`src/rtl/uart_tx_arbiter_pkg.sv`:
```
//------------------------------------------------------------------------------
// Module      : uart_tx_arbiter_pkg
// Description : State encodings, ASCII constants and width helpers shared by
//               the UART transmit arbiter and the display/command logic.
// Revision    : 1.0 - initial release
//------------------------------------------------------------------------------
`default_nettype none

package uart_tx_arbiter_pkg;

    localparam logic [1:0] c_ARB_IDLE  = 2'd0;
    localparam logic [1:0] c_ARB_LOAD  = 2'd1;
    localparam logic [1:0] c_ARB_START = 2'd2;
    localparam logic [1:0] c_ARB_DRAIN = 2'd3;

    localparam logic [7:0] c_ASCII_ESC      = 8'd27;
    localparam logic [7:0] c_ASCII_LBRACKET = 8'd91;
    localparam logic [7:0] c_ASCII_SEMI     = 8'd59;
    localparam logic [7:0] c_ASCII_H        = 8'd72;
    localparam logic [7:0] c_ASCII_CR       = 8'd13;
    localparam logic [7:0] c_ASCII_LF       = 8'd10;
    localparam logic [7:0] c_ASCII_O        = 8'd79;
    localparam logic [7:0] c_ASCII_SPACE    = 8'd32;

    function automatic int ptr_width(input int num_req);
        return (num_req > 1) ? $clog2(num_req) : 1;
    endfunction

    // A zero timeout still needs a 1-bit timer so the port widths stay legal.
    function automatic int timer_width(input int lock_timeout);
        return (lock_timeout > 0) ? $clog2(lock_timeout + 1) : 1;
    endfunction

endpackage

`default_nettype wire

```
`src/rtl/uart_tx_arbiter_rr_pick.sv`:
```
//------------------------------------------------------------------------------
// Module      : uart_tx_arbiter_rr_pick
// Description : Combinational round-robin picker: lowest requesting index at or
//               after the pointer wins, wrapping to index 0.
// Revision    : 1.0 - initial release
//------------------------------------------------------------------------------
`default_nettype none

module uart_tx_arbiter_rr_pick
    import uart_tx_arbiter_pkg::*;
#(
    parameter int NUM_REQ = 2,
    parameter int PTR_W   = 1
) (
    input  logic [NUM_REQ-1:0] i_req,
    input  logic [PTR_W-1:0]   i_ptr,
    output logic [NUM_REQ-1:0] o_winner,
    output logic [PTR_W-1:0]   o_winner_idx,
    output logic               o_any
);

    logic [NUM_REQ-1:0] w_hi;
    logic [NUM_REQ-1:0] w_pool;

    always_comb begin
        w_hi = '0;
        for (int j = 0; j < NUM_REQ; j++) begin
            w_hi[j] = i_req[j] && (PTR_W'(j) >= i_ptr);
        end
    end

    // Requesters at/after the pointer take priority; otherwise wrap around.
    always_comb begin
        w_pool       = (|w_hi) ? w_hi : i_req;
        o_winner     = '0;
        o_winner_idx = '0;
        for (int j = NUM_REQ - 1; j >= 0; j--) begin
            if (w_pool[j]) begin
                o_winner     = '0;
                o_winner[j]  = 1'b1;
                o_winner_idx = PTR_W'(j);
            end
        end
    end

    assign o_any = |i_req;

endmodule

`default_nettype wire

```
`src/rtl/uart_tx_arbiter.sv`:
```
//------------------------------------------------------------------------------
// Module      : uart_tx_arbiter
// Description : Packet-granular round-robin arbiter sharing one UART
//               transmitter between NUM_REQ byte-stream producers.
// Revision    : 1.0 - initial release
//------------------------------------------------------------------------------
`default_nettype none

module uart_tx_arbiter
    import uart_tx_arbiter_pkg::*;
#(
    parameter int NUM_REQ      = 2,
    parameter int LOCK_TIMEOUT = 240000
) (
    input  logic                 clk,
    input  logic                 reset,
    input  logic [NUM_REQ-1:0]   req_valid,
    input  logic [8*NUM_REQ-1:0] req_data,
    input  logic [NUM_REQ-1:0]   req_last,
    output logic [NUM_REQ-1:0]   req_ready,
    output logic [NUM_REQ-1:0]   grant,
    output logic [7:0]           tx_data,
    output logic                 tx_valid,
    input  logic                 tx_ready,
    output logic                 timeout_err
);

    localparam int PTR_W = ptr_width(NUM_REQ);
    localparam int TMR_W = timer_width(LOCK_TIMEOUT);

    localparam logic [PTR_W-1:0] c_LAST_IDX = PTR_W'(NUM_REQ - 1);
    localparam logic [TMR_W-1:0] c_TMO_LAST = (LOCK_TIMEOUT > 0) ? TMR_W'(LOCK_TIMEOUT - 1) : '0;

    logic [1:0]         r_state;
    logic [NUM_REQ-1:0] r_grant;
    logic [PTR_W-1:0]   r_gidx;
    logic [PTR_W-1:0]   r_ptr;
    logic [TMR_W-1:0]   r_timer;
    logic               r_last;
    logic [7:0]         r_tx_data;
    logic               r_tx_valid;
    logic [NUM_REQ-1:0] r_req_ready;
    logic               r_timeout_err;

    logic [NUM_REQ-1:0] w_winner;
    logic [PTR_W-1:0]   w_winner_idx;
    logic               w_any;
    logic [7:0]         w_sel_data;
    logic               w_sel_valid;
    logic               w_sel_last;
    logic [PTR_W-1:0]   w_ptr_next;

    uart_tx_arbiter_rr_pick #(
        .NUM_REQ (NUM_REQ),
        .PTR_W   (PTR_W)
    ) u_rr_pick (
        .i_req        (req_valid),
        .i_ptr        (r_ptr),
        .o_winner     (w_winner),
        .o_winner_idx (w_winner_idx),
        .o_any        (w_any)
    );

    always_comb begin
        w_sel_data = '0;
        for (int j = 0; j < NUM_REQ; j++) begin
            if (r_grant[j]) w_sel_data = req_data[8*j +: 8];
        end
    end

    assign w_sel_valid = |(req_valid & r_grant);
    assign w_sel_last  = |(req_last & r_grant);
    assign w_ptr_next  = (r_gidx == c_LAST_IDX) ? '0 : r_gidx + 1'b1;

    always_ff @(posedge clk or posedge reset) begin
        if (reset) begin
            r_state       <= c_ARB_IDLE;
            r_grant       <= '0;
            r_gidx        <= '0;
            r_ptr         <= '0;
            r_timer       <= '0;
            r_last        <= 1'b0;
            r_tx_data     <= '0;
            r_tx_valid    <= 1'b0;
            r_req_ready   <= '0;
            r_timeout_err <= 1'b0;
        end else begin
            r_req_ready   <= '0;
            r_timeout_err <= 1'b0;
            case (r_state)
                c_ARB_IDLE: begin
                    if (w_any) begin
                        r_grant <= w_winner;
                        r_gidx  <= w_winner_idx;
                        r_timer <= '0;
                        r_state <= c_ARB_LOAD;
                    end
                end
                c_ARB_LOAD: begin
                    if (w_sel_valid) begin
                        r_tx_data   <= w_sel_data;
                        r_last      <= w_sel_last;
                        r_req_ready <= r_grant;
                        r_timer     <= '0;
                        r_state     <= c_ARB_START;
                    end else if (LOCK_TIMEOUT != 0 && r_timer == c_TMO_LAST) begin
                        // Producer stalled mid-packet: release so others can run.
                        r_grant       <= '0;
                        r_ptr         <= w_ptr_next;
                        r_timer       <= '0;
                        r_timeout_err <= 1'b1;
                        r_state       <= c_ARB_IDLE;
                    end else if (LOCK_TIMEOUT != 0) begin
                        r_timer <= r_timer + 1'b1;
                    end
                end
                c_ARB_START: begin
                    if (tx_ready && !r_tx_valid) begin
                        r_tx_valid <= 1'b1;
                        r_state    <= c_ARB_DRAIN;
                    end
                end
                c_ARB_DRAIN: begin
                    // Transmitter dropping ready means it has taken the byte.
                    if (r_tx_valid && !tx_ready) begin
                        r_tx_valid <= 1'b0;
                        if (r_last) begin
                            r_grant <= '0;
                            r_ptr   <= w_ptr_next;
                            r_state <= c_ARB_IDLE;
                        end else begin
                            r_state <= c_ARB_LOAD;
                        end
                    end
                end
                default: r_state <= c_ARB_IDLE;
            endcase
        end
    end

    assign req_ready   = r_req_ready;
    assign grant       = r_grant;
    assign tx_data     = r_tx_data;
    assign tx_valid    = r_tx_valid;
    assign timeout_err = r_timeout_err;

endmodule

`default_nettype wire

```
`config.mk`:
```
export PLATFORM = ihp-sg13g2
export DESIGN_NAME = uart_tx_arbiter
export DESIGN_NICKNAME = d
export VERILOG_FILES = /design/src/rtl/uart_tx_arbiter_pkg.sv /design/src/rtl/uart_tx_arbiter_rr_pick.sv /design/src/rtl/uart_tx_arbiter.sv
export SDC_FILE = /design/constraint.sdc
export NUM_CORES = 1
export LEC_CHECK = 0
export ABC_AREA = 1
export BUFFER_PORTS_ARGS = -buffer_cell sg13g2_buf_4
export CAP_MARGIN = 5
export CORE_MARGIN = 20
export CORE_UTILIZATION = 50
export CTS_BUF_LIST = sg13g2_buf_8
export DETAILED_ROUTE_END_ITERATION = 6
export PLACE_DENSITY = 0.72
export SLEW_MARGIN = 10
export SYNTH_ARGS = -nofsm -noshare
export SYNTH_HDL_FRONTEND = slang
export SYNTH_SLANG_ARGS = --single-unit
```
`constraint.sdc`:
```
create_clock -name clk -period 1.6 [get_ports clk]
set_clock_uncertainty 0.15 [all_clocks]
set_input_delay 0.24 -clock clk [delete_from_list [all_inputs] [get_ports clk]]
set_output_delay 0.24 -clock clk [all_outputs]
set_load 0.01 [all_outputs]
```
; ---- After elaboration in Yosys (flattened, before gate mapping)
; Index checks and enable logic that the tools add are counted.
[totals]
ff_bits = 37
word_cells = 84
[op_classes]
add_sub_neg = 2
n_lt_le_gt_ge = 1
eq_ne = 11
mux = 37
n_bitwise = 2
n_reduce_logical = 21
[ops]
columns = cell, count
row1 = $mux W18, 3
row2 = $pmux W18 S2, 1
row3 = $mux W2, 13
row4 = $add A18 B1 Y18 const B, 1
row5 = $eq A18 B18 Y1 const B, 1
row6 = $mux W8, 2
row7 = $mux W1, 14
row8 = $ne A2 B2 Y1 const B, 5
row9 = $pmux W2 S4, 1
row10 = $reduce_or A2 Y1, 4
row11 = $pmux W2 S3, 1
row12 = $reduce_and A2 Y1, 3
row13 = $reduce_and A6 Y1, 1
row14 = $reduce_bool A2 Y1, 3
row15 = $reduce_and A5 Y1, 1
row16 = $and A2 B2 Y2, 2
row17 = $eq A2 B2 Y1 const B, 2
row18 = $pmux W1 S2, 2
row19 = $reduce_and A4 Y1, 1
row20 = $logic_and A1 B1 Y1, 3
row21 = $ne A3 B3 Y1 const B, 1
row22 = $reduce_and A3 Y1, 1
row23 = $reduce_bool A3 Y1, 1
row24 = $eq A2 B1 Y1 const B, 1
row25 = other kinds (5), 6

; ---- Longest topological paths before layout
; Gate-level depths: netlist of run 1.
[depth]
depth_word = 7
depth_mapped = 10
mapped_depth_nobuf = 9

; ---- By module
; A second synthesis of run 1 with hierarchy kept.
[hier_totals]
hier_cells = 221
area_unflattened_um2 = 3329.0
[modules_own_cells]
columns = mod, n_inst, cells_per_inst, area_per_inst_um2, seq_area_each_um2
row1 = uart_tx_arbiter, 1, 214, 3252.8, 1812.6
row2 = uart_tx_arbiter_rr_pick, 1, 7, 76.2, 0.0

; ---- Worst setup path before layout of run 1
; Ideal clock, no wire load.
[synth_timing]
path_type = reg-to-reg
start = register r_timer[1]
end = register r_timer[16]
setup_ps = 118
arrival_time_ps = 1146
t_required_ps = 1332
slack_ps = 186
path_stages_with_launch = 10
path_buffers = 0
path_cell_list = dfrbpq_1 nand2_2 nor3_2 nand4_1 nor3_2 nand3_1 nor3_2 and2_1 nor2_1 nor2_2
[synth_between]
elab_chain_len = 4
elab_cells_between_ends = 5
cone_classes = add/sub: 1 / eq/ne: 1 / mux: 3
[synth_rtl]
columns = item, line_no
row1 = start: declaration, uart_tx_arbiter.sv:38  ; logic [TMR_W-1:0] r_timer;
row2 = start signal: assignment, uart_tx_arbiter.sv:114  ; r_timer <= r_timer + 1'b1;
row3 = $add A18 B1 Y18 or $eq A18 B18 Y1 (tied branches), "uart_tx_arbiter.sv:114, uart_tx_arbiter.sv:106"
row4 = $mux W18 *, uart_tx_arbiter.sv:106  ; end else if (LOCK_TIMEOUT != 0 && r_timer == c_TMO_LAST) begin
row5 = $mux W18 *, uart_tx_arbiter.sv:100  ; if (w_sel_valid) begin
row6 = $pmux W18 S2 *, uart_tx_arbiter.sv:90  ; case (r_state)
; Every way passes the cells marked *; elsewhere a longest branch is shown, timed or not.
; A chain may end at the register's enable or synchronous reset.

; ---- Worst setup path after layout of run 1
[layout_timing]
start = register r_timer[0]
end = register r_timer[16]
; The elaborated chain is that of the path after synthesis.

==> results of run 1 <==
## layout make-up
class | instances | area (um2)
Clock inverter | 3 | 16.3
Multi-Input combinational cell | 144 | 1280
Inverter | 35 | 194
Fill cell | 299 | 1960
Clock buffer | 9 | 212
Timing Repair Buffer | 55 | 660
Sequential cell | 37 | 1820
## routing by layer
layer	track usage, %	vias up
Metal1	-	877
Metal2	13.6	739
Metal3	11.2	24
Metal4	0	0
Metal5	0	-
## registers in the layout, summed over array words and instances (netlist names)
register	cells
timeout_err	1
tx_data	8
tx_valid	1
r_state	2
r_ptr	1
r_last	1
r_timer	18
req_ready	2
grant	2
r_gidx	1
## power groups by stage
stage,Combinational [W],Sequential [W],Clock (W)
2_1_floorplan,0.0000181,0.00122,0
3_3_place_gp,0.0000552,0.00122,0
3_5_place_dp,0.0000554,0.00122,0
4_1_cts,0.0000561,0.00121,0.000675
5_1_grt,0.0000607,0.00121,0.000711
6_report,0.0000559,0.00121,0.000663
## cells by family after synthesis
| logic type | after synthesis | share of synthesized area, % |
|---|---|---|
| and+or+nand+nor | 96 | 24.5 |
| AOI/OAI and AO/OA | 48 | 13.9 |
| buffers and inverters | 39 | 6.80 |
| DFF | 37 | 54.8 |
## cell usage after synthesis
cell type and number:
dfrbpq_1 37, inv_1 33, nand2_1 30, nor2_1 30, o21ai_1 21, a21oi_1 16
nor3_1 11, nand3_1 10, a22oi_1 9, nor3_2 4, buf_1 3, and2_1 2
and3_1 2, inv_2 2, nand4_1 2, a21o_1 1, a221oi_1 1, buf_2 1
nand2_2 1, nand2b_1 1, nand3b_1 1, nor2_2 1, nor4_1 1
## metrics by stage
step	cell area, um2	util [%]	setup TNS [ns]	power [W]
floorplan	3310	-	0	0.00124
global placement	3900	63.6	0	0.00128
detailed placement	3900	63.6	0	0.00128
CTS	4130	67.4	0	0.00194
global route	4170	68.1	-0.0231	0.00198
finish	4170	68.1	0	0.00193
## critical path: cells and delay by family, from the launching register on
family / cells / cell delay, ns
flops: 1 / 0.19
simple gates: 9 / 1.08
## worst max-delay path by stage
stage / start / end / slack (ns)
4_1_cts: r_timer[1]$_DFFE_PP0P_ / r_timer[16]$_DFFE_PP0P_ / 0.07
6_report: r_timer[0]$_DFFE_PP0P_ / r_timer[16]$_DFFE_PP0P_ / 0.07
3_5_place_dp: r_timer[1]$_DFFE_PP0P_ / r_timer[16]$_DFFE_PP0P_ / 0.08
2_1_floorplan: r_timer[1]$_DFFE_PP0P_ / r_timer[16]$_DFFE_PP0P_ / 0.19
5_1_grt: r_timer[0]$_DFFE_PP0P_ / r_timer[17]$_DFFE_PP0P_ / -0.02
3_3_place_gp: r_timer[1]$_DFFE_PP0P_ / r_timer[16]$_DFFE_PP0P_ / 0.13
## what timing repair did
| action | CTS | global route |
|---|---|---|
| gates resized for setup | 0 | 3 |
| setup buffers | 0 | 5 |
| setup endpoints to repair | 0 | 3 |
==> impl_metrics.json, run 1 <==
{
  "drt-total-wl_um": 5950,
  "vias": 1640,
  "hp-class": "in -> reg",
  "antenna_found_initial": 0,
  "cp.required_ns": 1.50,
  "setup_violations": 0,
  "min_to": "r_last$_DFFE_PP0P_",
  "wl_metal4_um": 110,
  "cp_max_fo": 5,
  "ant_nets": 0,
  "nets": 305,
  "area_growth_pct": 26.2,
  "grt_overflow": 0,
  "cts_buffers": 9,
  "wl_metal2_um": 2920,
  "p_per_area_nw_per_um2": 462,
  "syn_inst": 220,
  "hold_violations": 0,
  "clk_pin_slew_ns": 0.03,
  "worstPathArrival_ns": 1.44,
  "setup_slack_ns": 0.0678,
  "reg2reg_depth": 9,
  "reg2reg_to": "r_timer[16]$_DFFE_PP0P_",
  "vias_per_cell": 5.80,
  "endpoint_kind": "register",
  "swShare_pct": 14.0,
  "post-route-period-util_pct": 95.8,
  "worstPathCellList": "nand2_2, nor3_2, nand4_1, nor3_2, nand3_1, nor3_2, and2_1, nor2_2, nor2_2",
  "p_int_w": 0.00166,
  "die-area_um2": 14700,
  "cts-hold-fix-buffers": 0,
  "synthTopCellsByArea": "dfrbpq_1 (55%), nand2_1 (6.6%), nor2_1 (6.6%), o21ai_1 (5.8%), inv_1 (5.4%)",
  "cts_root_buf": "buf_8",
  "grt_max_degree": 9,
  "yosysWarnings": 1,
  "critPathMostFrequentCell": "nor3_2",
  "period_needed_ns": 1.53,
  "taps": 0,
  "r2r_slack_ns": 0.07,
  "p_sw_w": 0.000270,
  "synth_top_area_share_pct": 54.8,
  "crit_slowest_cell": "dfrbpq_2",
  "p_comb_share_pct": 2.9,
  "drt_first_iter_violations": 87,
  "grt_pass1_wl_um": 9680,
  "die_x_um": 121,
  "n_antenna_cell": 0,
  "cts.sinks": 37,
  "power.share.clock_pct": 34.4,
  "syn_nets": 243,
  "rows": 20,
  "wl_per_cell_um": 21.0,
  "drc": 0,
  "rsz0062_at_grt": "yes",
  "htreeDepth": 3,
  "syn_area_per_cell_um2": 15.0,
  "p_leak_nw": 150,
  "drive_gt1_share_pct": 19.8,
  "worstSkewPairLatency_ns": 0.17,
  "slew_headroom_pct": 87.6,
  "layout_common_cells": "inv_1 (36), buf_4 (36), dfrbpq_1 (35)",
  "critPathMaxStageDelay_ns": 0.19,
  "dp_hpwl_um": 4720,
  "worst_pin_slew_ns": 0.310,
  "first_pass_iters": 4,
  "crit-reg2reg-launch": "r_timer[0]$_DFFE_PP0P_",
  "min-delay-start": "req_last[0]",
  "highest_layer": "Metal4",
  "wl_metal3_um": 2920,
  "ys_seq_elements": 37,
  "port_buffers": 36,
  "drv_fanout": 0,
  "worstSetupStartpointType": "register",
  "cts_tree": "built",
  "fin_hold_ws_ns": 0.111,
  "start_util_pct": 54.0,
  "io_pins": 37,
  "peakVddDrop_mv": 5.91,
  "drv_cap": 0,
  "critPathKind": "reg -> reg",
  "gr-usage-all-layers_pct": 6.16,
  "final_cells": 283,
  "synth_top_area_cell": "dfrbpq_1",
  "seq_power_share_pct": 62.8,
  "die_h_um": 121,
  "synthDistinctLibCells": 23,
  "core_area_um2": 6130,
  "post-place-ws_ns": 0.0794,
  "maxSlewViolCount": 0,
  "grt_pass1_vias": 1685,
  "gp_congestion": 0.518,
  "dp.cells": 266,
  "worstHoldPathCells": 3,
  "cts.path.max_buffers": 2,
  "synth_area_um2": 3310,
  "ys_seq_area_share_pct": 54.8,
  "max_freq_mhz": 653,
  "status": "complete, no violations"
}
Power figures use the tool's default switching activity.
==> inputs of run 2 (changes only) <==
CTS_BUF_LIST = sg13g2_buf_4 sg13g2_buf_8 sg13g2_buf_16   (was sg13g2_buf_8)
SLEW_MARGIN = 0   (was 10)
==> run 2 against run 1 <==
  * Largest power group unchanged
  * Critical path depth unchanged
  * Fmax down 0.76%
  * Utilization down 1.3 points
  * Flip-flop and latch count unchanged
  * Worst hold slack worse by 0.059 ns
  * Count of clock-buffer cells in the layout unchanged
  * Sequential share of layout area up 0.87 points
  * Cell area down 2.0%
  * Highest routed layer unchanged
  * Total power down 13%
  * Die area unchanged
  * Routed wire length up 0.50%
  * Via count down 0.49%
==> impl_metrics.json, run 2 (synthesis gave the netlist of run 1 again) <==
{
  "status": "complete, no violations",
  "power.share.clock_pct": 24.9,
  "drv_fanout": 0,
  "die_h_um": 121,
  "largest_reg_flops": 18,
  "layout_common_cells": "buf_4 (45), inv_1 (36), dfrbpq_1 (35)",
  "antenna_found_initial": 0,
  "endpoint_kind": "register",
  "post-place-ws_ns": 0.0794,
  "vias": 1632,
  "grt_pass1_wl_um": 9720,
  "seq_power_share_pct": 71.8,
  "wl_metal2_um": 2960,
  "ant_nets": 0,
  "cts_tree": "built",
  "worst_pin_slew_ns": 0.311,
  "multi_input_area_um2": 1280,
  "crit-reg2reg-launch": "r_timer[1]$_DFFE_PP0P_",
  "drc": 0,
  "fillers": 308,
  "place_area_um2": 3900,
  "first_pass_iters": 4,
  "die_x_um": 121,
  "p_int_w": 0.00145,
  "final_area_um2": 4090,
  "worstPathArrival_ns": 1.51,
  "slew_headroom_pct": 87.6,
  "post-route-period-util_pct": 96.5,
  "grt_pass1_vias": 1685,
  "wl_metal3_um": 2890,
  "vias_per_cell": 5.77,
  "peakVddDrop_mv": 9.82,
  "final_cells": 283,
  "hp-class": "in -> reg",
  "drt-total-wl_um": 5980,
  "p_leak_nw": 151,
  "hold_violations": 0,
  "min-delay-start": "req_last[0]",
  "period_needed_ns": 1.54,
  "crit_start": "r_timer[1]$_DFFE_PP0P_",
  "htreeDepth": 3,
  "fin_tns_setup_ns": 0,
  "dp_hpwl_um": 4720,
  "setup_slack_ns": 0.0561,
  "start_util_pct": 54.0,
  "gp_congestion": 0.518,
  "cts_buffers": 9,
  "area_growth_pct": 23.7,
  "critPathKind": "reg -> reg",
  "clk_pin_slew_ns": 0.04,
  "port_buffers": 36,
  "die-area_um2": 14700,
  "fin_hold_ws_ns": 0.0520,
  "rsz0062_at_grt": "yes",
  "nets": 305,
  "drt_first_iter_violations": 66,
  "drive_gt1_share_pct": 19.8,
  "rows": 20,
  "p_per_area_nw_per_um2": 411,
  "swShare_pct": 13.8,
  "core_area_um2": 6130,
  "worstSkewPairLatency_ns": 0.23,
  "cp_max_fo": 5,
  "largest-register": "r_timer",
  "wl_metal4_um": 130,
  "cts.sinks": 37,
  "gr-usage-all-layers_pct": 6.19,
  "maxSlewViolCount": 0,
  "cts_root_buf": "buf_4",
  "mostFrequentLayoutCell": "buf_4",
  "grt_overflow": 0,
  "grt_max_degree": 9,
  "cts.path.max_buffers": 2,
  "dp.cells": 266,
  "worstSetupStartpointType": "register",
  "cts-hold-fix-buffers": 0,
  "max_freq_mhz": 648,
  "cp.required_ns": 1.56,
  "io_pins": 37,
  "drv_cap": 0,
  "taps": 0,
  "wl_per_cell_um": 21.1,
  "setup_violations": 0,
  "n_antenna_cell": 0,
  "p_comb_share_pct": 3.3,
  "ff_latch_area_um2": 1820,
  "p_sw_w": 0.000232
}
## run 2: critical path: stages (launching register included)
cell and delay (ns):
dfrbpq_2 0.20, nand2_2 0.06, nor3_2 0.13, nand4_1 0.19, nor3_2 0.13, nand3_1 0.16
nor3_2 0.18, and2_1 0.15, nor2_2 0.04, nor2_2 0.04
## run 2: metal layers
metal   part of all wire (%)  global-route usage [%]
Metal5                     0                       0
Metal4                   2.2                       0
Metal3                    48                    11.0
Metal2                    49                    14.1
## run 2: final timing paths
check	cells past startpoint	slack, ns	to
max	9	0.06	r_timer[16]$_DFFE_PP0P_
min	3	0.05	r_last$_DFFE_PP0P_
max reg2reg	9	0.06	r_timer[16]$_DFFE_PP0P_
min reg2reg	1	0.12	r_ptr$_DFFE_PP0P_
max in group asynchronous	3	0.80	r_timer[0]$_DFFE_PP0P_
min in group asynchronous	2	0.19	r_timer[13]$_DFFE_PP0P_
## run 2: what timing repair did
item / CTS / global route
setup buffers: 0 / 5
resized for setup: 0 / 3
endpoints found under the setup margin: 0 / 3
## run 2: power groups by stage
| stage | clock [W] | sequential (W) | combinational, W |
|---|---|---|---|
| finish | 0.000419 | 0.00121 | 0.0000559 |
| global route | 0.000470 | 0.00121 | 0.0000607 |
| global placement | 0 | 0.00122 | 0.0000552 |
| floorplan | 0 | 0.00122 | 0.0000181 |
| CTS | 0.000432 | 0.00121 | 0.0000561 |
| detailed placement | 0 | 0.00122 | 0.0000554 |
## run 2: cell type report
cell class | instances | share of cell area [%]
Sequential cell | 37 | 44.4
Multi-Input combinational cell | 144 | 31.2
Timing Repair Buffer | 55 | 16.1
Inverter | 35 | 4.74
Clock buffer | 9 | 3.19
Clock inverter | 3 | 0.399
## run 2: metrics by stage
| stage | power (W) | utilization, % |
|---|---|---|
| 6_report | 0.00168 | 66.7 |
| 3_3_place_gp | 0.00128 | 63.6 |
| 3_5_place_dp | 0.00128 | 63.6 |
| 5_1_grt | 0.00174 | 66.7 |
| 4_1_cts | 0.00169 | 66.0 |
| 2_1_floorplan | 0.00124 | - |
==> inputs of run 3 (changes only) <==
PLACE_DENSITY = 0.71   (was 0.72)
==> run 3 against run 2 <==
  * Utilization up 0.35 points
  * Final cell count up 1.1%
  * Routed wire length down 2.2%
  * Combinational power about the same
  * Critical path depth unchanged
  * Sequential power about the same
  * Worst hold slack better by 0.022 ns
  * Flip-flop and latch count unchanged
  * Critical path type unchanged
  * Largest cell class unchanged
==> impl_metrics.json, run 3 (synthesis gave the netlist of run 1 again) <==
{
  "peakVddDrop_mv": 8.33,
  "worst_pin_slew_ns": 0.313,
  "vias": 1665,
  "dp_hpwl_um": 4760,
  "mostFrequentLayoutCell": "buf_4",
  "io_pins": 37,
  "cp.required_ns": 1.55,
  "cts.sinks": 37,
  "dp.cells": 268,
  "final_util_pct": 67.1,
  "die_h_um": 121,
  "cp_max_fo": 5,
  "drive_gt1_share_pct": 19.6,
  "cts_tree": "built",
  "core_area_um2": 6130,
  "start_util_pct": 54.0,
  "setup_violations": 0,
  "grt_pass1_vias": 1713,
  "largest_reg_flops": 18,
  "endpoint_kind": "register",
  "min-delay-start": "req_valid[1]",
  "grt_max_degree": 9,
  "area_growth_pct": 24.3,
  "drt_first_iter_violations": 63,
  "worstSkewPairLatency_ns": 0.22,
  "vias_per_cell": 5.82,
  "cts_buffers": 9,
  "grt_overflow": 0,
  "crit-reg2reg-launch": "r_timer[0]$_DFFE_PP0P_",
  "grt_pass1_wl_um": 9580,
  "status": "complete, no violations",
  "ant_nets": 0,
  "slew_headroom_pct": 87.5,
  "gp_congestion": 0.473,
  "p_leak_nw": 146,
  "final_cells": 286,
  "post-route-period-util_pct": 99.3,
  "gr-usage-all-layers_pct": 5.90,
  "drc": 0,
  "die-area_um2": 14700,
  "first_pass_iters": 4,
  "layout_common_cells": "buf_4 (45), inv_1 (36), dfrbpq_1 (35)",
  "reg2reg_depth": 9,
  "r2r_slack_ns": 0.01,
  "reg2reg_to": "r_timer[16]$_DFFE_PP0P_",
  "cts.path.max_buffers": 2,
  "drv_fanout": 0,
  "n_antenna_cell": 0,
  "p_per_area_nw_per_um2": 408,
  "antenna_found_initial": 0,
  "max_freq_mhz": 629,
  "die_x_um": 121,
  "hold_violations": 0,
  "hp-class": "in -> reg",
  "clk_pin_slew_ns": 0.04,
  "drv_cap": 0,
  "rows": 20,
  "largest-register": "r_timer",
  "nets": 308,
  "taps": 0,
  "period_needed_ns": 1.59,
  "maxSlewViolCount": 0,
  "worstSetupStartpointType": "register",
  "cts_root_buf": "buf_4",
  "port_buffers": 36,
  "drt-total-wl_um": 5850,
  "rsz0062_at_grt": "yes",
  "min_to": "grant[1]$_DFFE_PP0P_",
  "critPathKind": "reg -> reg",
  "worstPathArrival_ns": 1.54,
  "htreeDepth": 3,
  "wl_per_cell_um": 20.4,
  "worstHoldPathCells": 3
}
-- run 3: layout make-up --
cell class                 count  area (um2)
clock buffer                   9         131
clock inverter                 3        16.3
fill                         322        2020
inverter                      35         194
multi-input combinational    144        1280
sequential                    37        1820
timing repair buffer          58         682
-- run 3: layer usage --
layer | share of wire (%) | routed length (um) | GRT usage [%]
Metal4 | 1.4 | 79 | 0
Metal3 | 47 | 2760 | 9.77
Metal2 | 51 | 3010 | 14.4
Metal5 | 0 | 0 | 0
-- run 3: power by group --
group | internal, W | total, W | switching, W
Clock | 0.000211 | 0.000414 | 0.000202
Combinational | 0.0000325 | 0.0000559 | 0.0000233
Sequential | 0.00121 | 0.00121 | 0.000000820
-- run 3: timing repair --
item	4_1_cts	5_1_grt
setup buffers	0	6
endpoints found under the setup margin	0	4
resized for setup	0	3
hold buffers	0	0
-- run 3: how the worst max path moves through the flow --
| stage | startpoint | to | slack, ns | depth (start not counted) |
|---|---|---|---|---|
| 3_3_place_gp | r_timer[1]$_DFFE_PP0P_ | r_timer[16]$_DFFE_PP0P_ | 0.13 | 9 |
| 2_1_floorplan | r_timer[1]$_DFFE_PP0P_ | r_timer[16]$_DFFE_PP0P_ | 0.19 | 9 |
| 5_1_grt | r_timer[1]$_DFFE_PP0P_ | r_timer[16]$_DFFE_PP0P_ | -0.08 | 9 |
| 6_report | r_timer[0]$_DFFE_PP0P_ | r_timer[16]$_DFFE_PP0P_ | 0.01 | 9 |
| 3_5_place_dp | r_timer[1]$_DFFE_PP0P_ | r_timer[16]$_DFFE_PP0P_ | 0.003 | 9 |
| 4_1_cts | r_timer[1]$_DFFE_PP0P_ | r_timer[16]$_DFFE_PP0P_ | 0.01 | 9 |
-- run 3: worst max-delay path, cell delays in order, from the launching register on --
cell	delay, ns
dfrbpq_2	0.20
nand2_2	0.06
nor3_2	0.15
nand4_1	0.20
nor3_2	0.13
nand3_1	0.15
nor3_2	0.20
and2_1	0.16
nor2_2	0.04
nor2_2	0.04
-- run 3: per-stage QoR --
step	setup TNS (ns)	setup slack [ns]	hold slack, ns	power, W	instance area [um2]
after detailed placement	0	0.00276	0.121	0.00128	3920
after floorplan	0	0.186	0.0973	0.00124	3310
final	0	0.0110	0.0739	0.00168	4120
after global placement	0	0.127	0.113	0.00128	3920
after CTS	0	0.0122	0.0661	0.00169	4060
after global routing	-0.177	-0.0835	0.0625	0.00173	4120
